$ cat config.mk
export PLATFORM = asap7
export DESIGN_NAME = parity_frame_tx_ctrl
export DESIGN_NICKNAME = d
export VERILOG_FILES = /design/src/rtl/parity_frame_tx_ctrl_pkg.sv /design/src/rtl/parity_frame_tx_ctrl_parity.sv /design/src/rtl/parity_frame_tx_ctrl.sv
export SDC_FILE = /design/constraint.sdc
export NUM_CORES = 1
export LEC_CHECK = 0
export ABC_AREA = 0
export BUFFER_PORTS_ARGS = -buffer_cell BUFx4_ASAP7_75t_R
export CAP_MARGIN = 10
export CORE_MARGIN = 0.5
export CORE_UTILIZATION = 40
export CORNER = BC
export CTS_BUF_LIST = BUFx8_ASAP7_75t_R
export DETAILED_ROUTE_END_ITERATION = 8
export PLACE_DENSITY = 0.7
export REMOVE_ABC_BUFFERS = 1
export SLEW_MARGIN = 20
export SYNTH_ARGS = -nofsm -noshare
export SYNTH_HDL_FRONTEND = slang
export SYNTH_SLANG_ARGS = --single-unit
$ cat constraint.sdc
# times in ps, capacitances in fF
create_clock -name clk -period 535 [get_ports clk]
set_input_delay 107 -clock clk [delete_from_list [all_inputs] [get_ports clk]]
set_output_delay 107 -clock clk [all_outputs]
set_load 1 [all_outputs]
$ cat src/rtl/parity_frame_tx_ctrl_pkg.sv
// Shared types and constants for the parity-framed serial transmitter.
package parity_frame_tx_ctrl_pkg;

    localparam int FRAME_BITS = 12;
    localparam int DATA_W     = 9;
    localparam int BIT_CNT_W  = 4;

    typedef enum logic [2:0] {
        IDLE,
        START,
        DATA,
        PARITY,
        STOP
    } state_t;

endpackage

$ cat src/rtl/parity_frame_tx_ctrl_parity.sv
// 9-bit parity generator: even-parity bit and its odd-parity complement.
module parity_generator_9_bits (
    input  logic [8:0] data_i,
    output logic       ep_o,
    output logic       op_o
);

    assign ep_o = ^data_i;
    assign op_o = ~ep_o;

endmodule

$ cat src/rtl/parity_frame_tx_ctrl.sv
// Frames a 9-bit word as start, 9 data bits LSB first, parity, stop and
// shifts it out on a registered serial line, CLKS_PER_BIT cycles per bit.
module parity_frame_tx_ctrl #(
    parameter int CLKS_PER_BIT = 4,
    parameter int DATA_W       = parity_frame_tx_ctrl_pkg::DATA_W
) (
    input  logic              clk,
    input  logic              rst,
    input  logic [DATA_W-1:0] tx_data,
    input  logic              tx_valid,
    output logic              tx_ready,
    input  logic              odd_sel,
    output logic              tx_out,
    output logic              busy,
    output logic              done
);
    import parity_frame_tx_ctrl_pkg::*;

    localparam int                   BAUD_W    = (CLKS_PER_BIT > 1) ? $clog2(CLKS_PER_BIT) : 1;
    localparam logic [BAUD_W-1:0]    BAUD_LAST = BAUD_W'(CLKS_PER_BIT - 1);
    localparam logic [BIT_CNT_W-1:0] BIT_LAST  = BIT_CNT_W'(DATA_W - 1);

    state_t                 state_q;
    logic [BAUD_W-1:0]      baud_q;
    logic [BIT_CNT_W-1:0]   bit_q;
    logic [DATA_W-1:0]      shift_q;
    logic                   par_q;
    logic                   tx_out_q;
    logic                   busy_q;
    logic                   done_q;
    logic                   ready_q;

    logic                   ep;
    logic                   op;
    logic                   baud_wrap;
    logic                   accept;

    parity_generator_9_bits u_parity (
        .data_i (tx_data),
        .ep_o   (ep),
        .op_o   (op)
    );

    assign baud_wrap = (baud_q == BAUD_LAST);
    // ready_q is only ever high in IDLE, so it doubles as the IDLE qualifier.
    assign accept    = tx_valid && ready_q;

    always_ff @(posedge clk) begin
        if (rst) begin
            state_q  <= IDLE;
            baud_q   <= '0;
            bit_q    <= '0;
            shift_q  <= '0;
            par_q    <= 1'b0;
            tx_out_q <= 1'b1;
            busy_q   <= 1'b0;
            done_q   <= 1'b0;
            ready_q  <= 1'b1;
        end else begin
            done_q <= 1'b0;

            if (state_q == IDLE) begin
                baud_q <= '0;
            end else begin
                baud_q <= baud_wrap ? '0 : baud_q + BAUD_W'(1);
            end

            case (state_q)
                IDLE: begin
                    if (accept) begin
                        state_q  <= START;
                        shift_q  <= tx_data;
                        par_q    <= odd_sel ? op : ep;
                        tx_out_q <= 1'b0;
                        busy_q   <= 1'b1;
                        ready_q  <= 1'b0;
                    end
                end
                START: begin
                    if (baud_wrap) begin
                        state_q  <= DATA;
                        bit_q    <= '0;
                        tx_out_q <= shift_q[0];
                    end
                end
                DATA: begin
                    if (baud_wrap) begin
                        if (bit_q == BIT_LAST) begin
                            state_q  <= PARITY;
                            tx_out_q <= par_q;
                        end else begin
                            // tx_out is registered, so present the bit that lands in shift_q[0] next.
                            shift_q  <= shift_q >> 1;
                            tx_out_q <= shift_q[1];
                            bit_q    <= bit_q + BIT_CNT_W'(1);
                        end
                    end
                end
                PARITY: begin
                    if (baud_wrap) begin
                        state_q  <= STOP;
                        tx_out_q <= 1'b1;
                    end
                end
                STOP: begin
                    if (baud_wrap) begin
                        state_q <= IDLE;
                        busy_q  <= 1'b0;
                        done_q  <= 1'b1;
                        ready_q <= 1'b1;
                    end
                end
                default: begin
                    state_q <= IDLE;
                end
            endcase
        end
    end

    assign tx_out   = tx_out_q;
    assign busy     = busy_q;
    assign done     = done_q;
    assign tx_ready = ready_q;

endmodule

Word-level counts from Yosys, hierarchy flattened
Index checks and enable logic that the tools add are counted.

Word-level logic and storage cells: 68. Flip-flop bits (word level): 23.

Bitwise logic cells: 2. Mux-type cells: 27. Equality and inequality tests: 13. Reductions and logical operators: 15. $add $sub $neg: 2.

Operator list (count): $mux 9 (3); $mux 3 (6); $pmux 9 s2 (1); $pmux 3 s5 (1); $ne 2x2->1 const B (7); $mux 4 (3); $mux 1 (9); $reduce_xor 9->1 (1); $pmux 4 s2 (1); $reduce_and 4->1 (2); $eq 3x2->1 const B (2); $reduce_and 6->1 (1); $reduce_bool 2->1 (3); $reduce_and 5->1 (1); $add 4x1->4 const B (1); $eq 4x4->1 const B (1); $pmux 1 s2 (2); $pmux 1 s4 (1); $reduce_bool 4->1 (1); $eq 3x1->1 const B (1); $eq 3x3->1 const B (1); $logic_not 3->1 (1); $reduce_and 3->1 (1); $reduce_or 3->1 (1); 6 further kinds (7).

Depth between registers and ports, before layout
Gate-level depths: netlist of the first run.

Depth in word-level cells: 4. Mapped depth: 8.

Hierarchy
From an unflattened synthesis of the first run, not the netlist that was laid out.

Cells, all modules: 158. Area, all modules: 19.902 µm².

Modules (own cells, without submodules): parity_frame_tx_ctrl (seq. area each 6.707 µm², area an instance 18.400 µm², times used 1, cells an instance 149); parity_generator_9_bits (seq. area each 0.000 µm², area an instance 1.502 µm², times used 1, cells an instance 9).

Worst setup path before layout of the first run
No wires, ideal clock.

Kind: input to register. Start: input port tx_valid. End: register shift_q[4]. Path buffers: 2. Arrival time: 226.1 ps. Setup slack: 293.7 ps. Cell stages on the path: 7. Data required time: 519.8 ps. Setup time: 15.2 ps. Path through: INVx1 -> OR4x1 -> OA31x2 -> BUFx6f -> BUFx12f -> NAND2x1 -> OA211x2.

Cells in the longest elaborated chain, start to end: 3.

Ends and longest elaborated chain: from (decl) (line parity_frame_tx_ctrl.sv:10) `input logic tx_valid,`; $logic_and 1x1->1 (line parity_frame_tx_ctrl.sv:46) `assign accept = tx_valid && ready_q;`; $ne 2x2->1 (no line); $reduce_and 4->1 (no line); to (signal assigned) (line parity_frame_tx_ctrl.sv:72) `shift_q <= tx_data;`; to (signal assigned) (line parity_frame_tx_ctrl.sv:93) `shift_q <= shift_q >> 1;`; to (decl) (line parity_frame_tx_ctrl.sv:26) `logic [DATA_W-1:0] shift_q;`.

No other way between the ends. A chain may end at the register's enable or synchronous reset.

Worst setup path in the final report of the first run
Start: register state_q[2]. End: register shift_q[5].

Cells in the longest elaborated chain, start to end: 3.

Ends and longest elaborated chain: from (decl) (line parity_frame_tx_ctrl.sv:23) `state_t state_q;`; from (signal assigned) (line parity_frame_tx_ctrl.sv:50) `state_q <= IDLE;`; from (signal assigned) (line parity_frame_tx_ctrl.sv:71) `state_q <= START;`; from (signal assigned) (line parity_frame_tx_ctrl.sv:81) `state_q <= DATA;`; $eq 3x2->1 or $logic_not 3->1 (tied branches) (line parity_frame_tx_ctrl.sv:68) `case (state_q)`; $ne 2x2->1 (no line) or $reduce_bool 2->1 (tied branches); $reduce_and 4->1 (no line).

Parallel ways exist; a longest one is shown, timed or not.

==> metrics.txt, run 1 <==
final hold viol count=0; Worst Setup Path Type=reg -> reg; Fin Setup TNS=0 ps; distinct cell type count after synthesis=27; max_cap viols=0; status=finished clean; Critical Path End Type=flop; reg2reg start=state_q[2]$_SDFFE_PP0P_; H-tree depth=1; post-synthesis async set-or-reset flop share=0%; Post-DP Area=21.4 sq um; slew margin rel.=63.1%; post-cts resize count=0; GRT overflow=0; layout cell share with drive strength beyond 1=37.4%; Core ar.=46.3 sq um; overall routing resource usage=6.74%; via/cell ratio=5.97; Max Buffers Root-to-Sink=2; drt first pass iters=2; Final Max Tran Viols=0; RePlAce Congestion=0.499; RSZ-0062 raised after global routing=false; Arr. time, crit path=270 ps; endpoints failing setup=0; first-pass GRT wire length=516 microns; Synth Area per Inst=0.128 sq um; synthesis-to-layout area growth=14.7%; Power Total=167 uW; Port-buffer cells=16; M3 routed WL=154 microns; Core Util, Final=47.6%; Skew-Pair Late Insertion Delay=35 ps; Clock Sinks=23; vias in the first global route=1258; largest area contributor in the netlist=DFFHQNx1; post-synthesis sequential area ratio=34.9%; Rows=25; pwr dens=7580 nW/um^2; Die ar.=62.9 sq um; Commonest cells post-synth=23 x DFFHQNx1, 15 x INVx1, 13 x AO21x1, 13 x NAND2x1, 11 x OA211x2; post-route DRC violation count=0; fin area=22.0 sq um; Fill cells=234; CP startpoint=state_q[2]$_SDFFE_PP0P_; CTS tree=done; Most used DFF post-synth=DFFHQNx1; Post-layout nets=177; CTS Buf Count=3; Post-CTS Hold Buffers=0; Pleak=0.0135 uW; Gate Count Post-Synth=150; Post-DP HPWL=231 microns; fmax=4.23 GHz; DRT Wirelength=307 microns; Initial Util=41.5%; period utilisation layout=44.2%; top cells by area, synth=DFFHQNx1 35%, XNOR2x2 7.5%, OA211x2 6.7%; largest net degree at the start of global routing=20; ANT nets after route=0; M4 Wirelength=20 microns; Clock Skew=1.71 ps; VDD IR-drop max=2.10 mV; setup bufs post-CTS=0; Hold Crit Class=reg -> reg; Tmin final=236 ps; top-count cell post-synth=DFFHQNx1; Die Wd=7.93 microns; post-DR wirelength/cell=1.44 microns; Synth Register Bits=23; M2 wire length=126 microns; delay of the slowest critical-path stage=61 ps; area share of the leading cell type in the synthesized netlist=34.9%; Startpoint Class=flop; Synth Cell Area=19.2 sq um; Worst Path Required=569 ps; # placed instances=209; Root Driver=BUFx8; Die Y=7.93 microns; hold_sp=tx_out$_SDFFE_PP1P_; Antenna diodes=0; Max FO, Critical Path=19; Non-Filler Instances=213; crit-path cells=INVx4 > OR3x1 > OA31x2 > NAND2x1 > OA211x2; CTS clock-pin slew for the worst setup and hold paths=13 ps; Initial DRC Count=31; critical path's slowest cell=OA31x2; Worst Tran Pin Value=118 ps; routed via count=1271; I/O pin count=17; YS warnings=1
==> cell families (layout without fill, tap and decap cells) <==
| kind of cell | Yosys count | count (layout) | share of synthesized area [%] |
|---|---|---|---|
| flops | 23 | 23 | 34.9 |
| simple gates | 54 | 54 | 25.6 |
| xor+xnor | 12 | 12 | 10.1 |
| compound gates | 37 | 37 | 20.8 |
| buf+inv | 24 | 37 | 8.58 |
==> routing by layer <==
| metal | vias up | track usage [%] | share of wire [%] |
|---|---|---|---|
| M7 | - | 0 | 0 |
| M6 | 0 | 0 | 0 |
| M5 | 0 | 1.75 | 1.6 |
| M4 | 6 | 1.81 | 6.5 |
| M3 | 54 | 13.6 | 50 |
| M2 | 680 | 15.3 | 41 |
| M1 | 531 | - | - |
==> power by group <==
part	leakage (uW)	switching [uW]	total (uW)	internal (uW)
sequential	0.00370	5.05	78.3	73.2
clock	0.000489	21.5	47.6	26.1
combinational	0.00934	15.8	41.1	25.3
total	0.0135	42.4	167	125
==> critical path, delay by kind of cell, from the launching register on <==
family                 cells  cell delay, ps
AO/OA/AOI/OAI              2              88
AND/OR/NAND/NOR            2              66
flip-flops                 1              58
buffers and inverters      1              17
==> metrics by stage <==
step,setup WS [ps],hold slack (ps)
after global placement,275,47.4
final,299,48.0
after floorplan,301,45.8
after global routing,288,49.1
after detailed placement,274,47.5
after CTS,299,48.1
==> cells in the final DEF (no fill, tap or decap), types with 2 or more instances in the layout <==
cell type  netlist  routed
NOR2x1           9       9
XOR2x2           2       2
BUFx8            0       3
OAI21x1          2       2
OA21x2           7       7
AND4x1           3       3
AO21x1          13      13
NAND2x1         13      13
INVx2            1       2
AND3x1           7       7
BUFx4            0      16
XNOR2x2          9       9
AND2x2           7       7
OR3x1            8       8
DFFHQNx1        23      23
OR4x1            4       4
AOI21x1          2       2
OA211x2         11      11
INVx1           15      15
==> path summary, 6_finish.rpt <==
check	depth (start not counted)	slack [ps]	endpoint
worst min-delay path	2	48	tx_out$_SDFFE_PP1P_
worst max-delay path	5	299	shift_q[5]$_SDFFE_PP0P_
worst min register to register	2	48	tx_out$_SDFFE_PP1P_
worst max register to register	5	299	shift_q[5]$_SDFFE_PP0P_
==> registers in the layout, indices dropped and copies added (netlist names) <==
name      cells
shift_q       9
bit_q         4
state_q       3
baud_q        2
busy          1
done          1
par_q         1
tx_out        1
tx_ready      1
==> cell type report <==
cell class	count	area (sq um)	share of cell area (%)
Clock buffer	3	0.525	2.38
Multi-Input combinational cell	103	10.8	49.2
Timing Repair Buffer	16	1.63	7.41
Sequential cell	23	6.71	30.4
Inverter	17	0.802	3.64
Clock inverter	1	0.0583	0.265
Tap cell	50	1.46	6.62
(Power assumes the default switching activity.)
==> run 2: changes to the inputs <==
--- a/config.mk
+++ b/config.mk
@@ -13,7 +13,7 @@
 export CORNER = BC
 export CTS_BUF_LIST = BUFx8_ASAP7_75t_R
 export DETAILED_ROUTE_END_ITERATION = 8
-export PLACE_DENSITY = 0.7
+export PLACE_DENSITY = 0.72
 export REMOVE_ABC_BUFFERS = 1
 export SLEW_MARGIN = 20
 export SYNTH_ARGS = -nofsm -noshare
==> constraint.sdc (replaced) <==
# times in ps, capacitances in fF
create_clock -name clk -period 190 [get_ports clk]
set_input_delay 38 -clock clk [delete_from_list [all_inputs] [get_ports clk]]
set_output_delay 38 -clock clk [all_outputs]
set_load 1 [all_outputs]
==> run 2 against run 1 <==
  * Via count increased by 3.2%
  * Clock skew decreased by 0.18 ps
  * Clock power increased to 2.8 times the previous value
  * Utilization increased by 1.2 points
  * Sequential share of layout area decreased by 0.77 points
  * Global-route usage increased by 0.70 points
  * Count of clock-buffer cells in the layout unchanged
  * Combinational power increased to 3.0 times the previous value
  * Non-clock buffer count increased by 6
  * Highest routed layer unchanged
==> metrics.txt, run 2 (same netlist as run 1, synthesis figures left out) <==
I/O pin count=17 (unchanged); period utilisation layout=95.3% (was 44.2%); crit-path cells=XNOR2x2 > OR4x1 > OR3x1 > XNOR2x1 > AND2x2 (was INVx4 > OR3x1 > OA31x2 > NAND2x1 > OA211x2); final setup margin=8.94 ps (was 299 ps); CTS clock-pin slew for the worst setup and hold paths=13 ps (about the same); top cell family by delay on the critical path=simple AND/OR/NAND/NOR gates (was compound AO/OA/AOI/OAI gates); max reg flops=9 (unchanged); pwr dens=21000 nW/um^2 (was 7580 nW/um^2); Final Max Tran Viols=0 (unchanged); buffers and inverters on the worst path=0 (was 1); fmax=5.52 GHz (was 4.23 GHz); P_sw=121 uW (was 42.4 uW); post-cts resize count=0 (unchanged); Port-buffer cells=16 (unchanged); # placed instances=215 (was 209); Skew-Pair Late Insertion Delay=35 ps (about the same); reg2reg end=bit_q[3]$_SDFFE_PP0P_ (was shift_q[5]$_SDFFE_PP0P_); delay of the slowest critical-path stage=57 ps (was 61 ps); CP startpoint=state_q[0]$_SDFFE_PP0P_ (was state_q[2]$_SDFFE_PP0P_); RePlAce Congestion=0.505 (was 0.499); Core ar.=46.3 sq um (unchanged); synthesis-to-layout area growth=17.7% (was 14.7%); Clock Sinks=23 (unchanged); Pleak=0.0144 uW (was 0.0135 uW); H-tree depth=1 (unchanged); CP Depth=5 (unchanged); setup bufs post-CTS=0 (unchanged); first-pass GRT wire length=571 microns (was 516 microns); hold_sp=rst (was tx_out$_SDFFE_PP1P_); sw frac=25.4% (about the same); Max Buffers Root-to-Sink=2 (unchanged); Sequential Power Share=46.3% (was 46.9%); largest register by flop count=shift_q (unchanged); slew margin rel.=79.3% (was 63.1%); fin area=22.6 sq um (was 22.0 sq um); Root Driver=BUFx8 (unchanged); DRT Wirelength=326 microns (was 307 microns); Non-Filler Instances=219 (was 213); RSZ-0062 raised after global routing=false (unchanged); Worst Setup EP=bit_q[3]$_SDFFE_PP0P_ (was shift_q[5]$_SDFFE_PP0P_); Tmin final=181 ps (was 236 ps); r2r worst-path depth=5 (unchanged); Fill cells=237 (was 234); ANT nets after route=0 (unchanged); Hold Crit Class=in -> reg (was reg -> reg); R2R Setup Slk=9 ps (was 299 ps); overall routing resource usage=7.44% (was 6.74%); critical path's slowest cell=DFFHQNx1 (was OA31x2); most frequent cells in the layout=23 x DFFHQNx1, 16 x INVx1, 16 x BUFx4, 13 x NAND2x1, 13 x AO21x1 (was 23 x DFFHQNx1, 16 x BUFx4, 15 x INVx1, 13 x NAND2x1, 13 x AO21x1); Initial DRC Count=40 (was 31); Die ar.=62.9 sq um (unchanged); largest net degree at the start of global routing=19 (was 20); vias in the first global route=1330 (was 1258); reg2reg start=state_q[0]$_SDFFE_PP0P_ (was state_q[2]$_SDFFE_PP0P_); Post-CTS Hold Buffers=0 (unchanged); endpoints failing setup=0 (unchanged); status=finished clean (unchanged); Max FO, Critical Path=6 (was 19); cell internal pwr=354 uW (was 125 uW); max_cap viols=0 (unchanged); Post-layout nets=183 (was 177); layout cell share with drive strength beyond 1=39.1% (was 37.4%); Worst Tran Pin Value=66.3 ps (was 118 ps); post-route DRC violation count=0 (unchanged); Critical Path End Type=flop (unchanged); Initial Util=41.5% (unchanged); Post-DP HPWL=244 microns (was 231 microns); post-DR wirelength/cell=1.49 microns (was 1.44 microns); Worst Setup Path Type=reg -> reg (unchanged); Post-DP Area=22.0 sq um (was 21.4 sq um); Arr. time, crit path=213 ps (was 270 ps); GRT overflow=0 (unchanged); CTS tree=done (unchanged); Setup WS pre-CTS=4.11 ps (was 274 ps); routed via count=1312 (was 1271); drt first pass iters=2 (unchanged); Fin Hold WS=17.5 ps (was 48.0 ps); CTS Buf Count=3 (unchanged); clock group share of total power=28.1% (was 28.5%); top flop regs=shift_q x9, bit_q x4, state_q x3 (unchanged); commonest non-fill, non-tap cell in the layout=DFFHQNx1 (unchanged); Startpoint Class=flop (unchanged); Die Y=7.93 microns (unchanged); Die Wd=7.93 microns (unchanged); VDD IR-drop max=4.09 mV (was 2.10 mV); Combinational Power Share=25.6% (was 24.6%); Worst Path Required=222 ps (was 569 ps); via/cell ratio=5.99 (was 5.97); Clock Skew=1.53 ps (was 1.71 ps); Rows=25 (unchanged); final hold viol count=0 (unchanged); Core Util, Final=48.8% (was 47.6%); Antenna diodes=0 (unchanged)
-- run 2: cell types whose count changed in the layout (fill, tap and decap cells not counted) --
| cell | before | now |
|---|---|---|
| BUFx3 | 0 | 5 |
| BUFx6f | 0 | 1 |
| INVx1 | 15 | 16 |
| INVx2 | 2 | 1 |
-- run 2: cell type report --
type	instances	area [sq um]	share of cell area [%]
clock buffer	3	0.525	2.32
tap	50	1.46	6.45
sequential	23	6.71	29.7
clock inverter	1	0.0437	0.194
timing repair buffer	22	2.22	9.81
multi-input combinational	103	10.8	48.0
inverter	17	0.802	3.55
-- run 2: through the flow --
stage	setup TNS [ps]	total power [uW]
2_1_floorplan	-280	317
3_3_place_gp	0	345
3_5_place_dp	0	348
4_1_cts	0	478
5_1_grt	0	488
6_report	0	475
-- run 2: power groups by stage --
stage / logic [uW] / clock network (uW) / registers, uW
after floorplan: 92.4 / 0 / 224
after global placement: 120 / 0 / 225
after detailed placement: 122 / 0 / 225
after CTS: 122 / 135 / 220
after global routing: 127 / 140 / 221
final: 122 / 133 / 220
-- run 2: worst min-delay path by stage --
stage                                  endpoint  slack (ps)  depth (start not counted)
after global routing      bit_q[1]$_SDFFE_PP0P_          18                          2
after CTS                 bit_q[1]$_SDFFE_PP0P_          18                          2
after floorplan           bit_q[1]$_SDFFE_PP0P_          33                          1
after global placement      tx_out$_SDFFE_PP1P_          47                          2
final                     bit_q[1]$_SDFFE_PP0P_          17                          2
after detailed placement    tx_out$_SDFFE_PP1P_          48                          2
-- run 2: routing by layer --
layer  share of wire [%]  routed length [microns]  up-vias  GRT usage (%)
M7                     0                        0        -              0
M6                     0                        0        0              0
M5                   2.5                        8        0           2.55
M4                   8.6                       28        8           1.88
M3                    51                      165       65           15.9
M2                    38                      123      695           15.4
M1                     -                        -      544              -
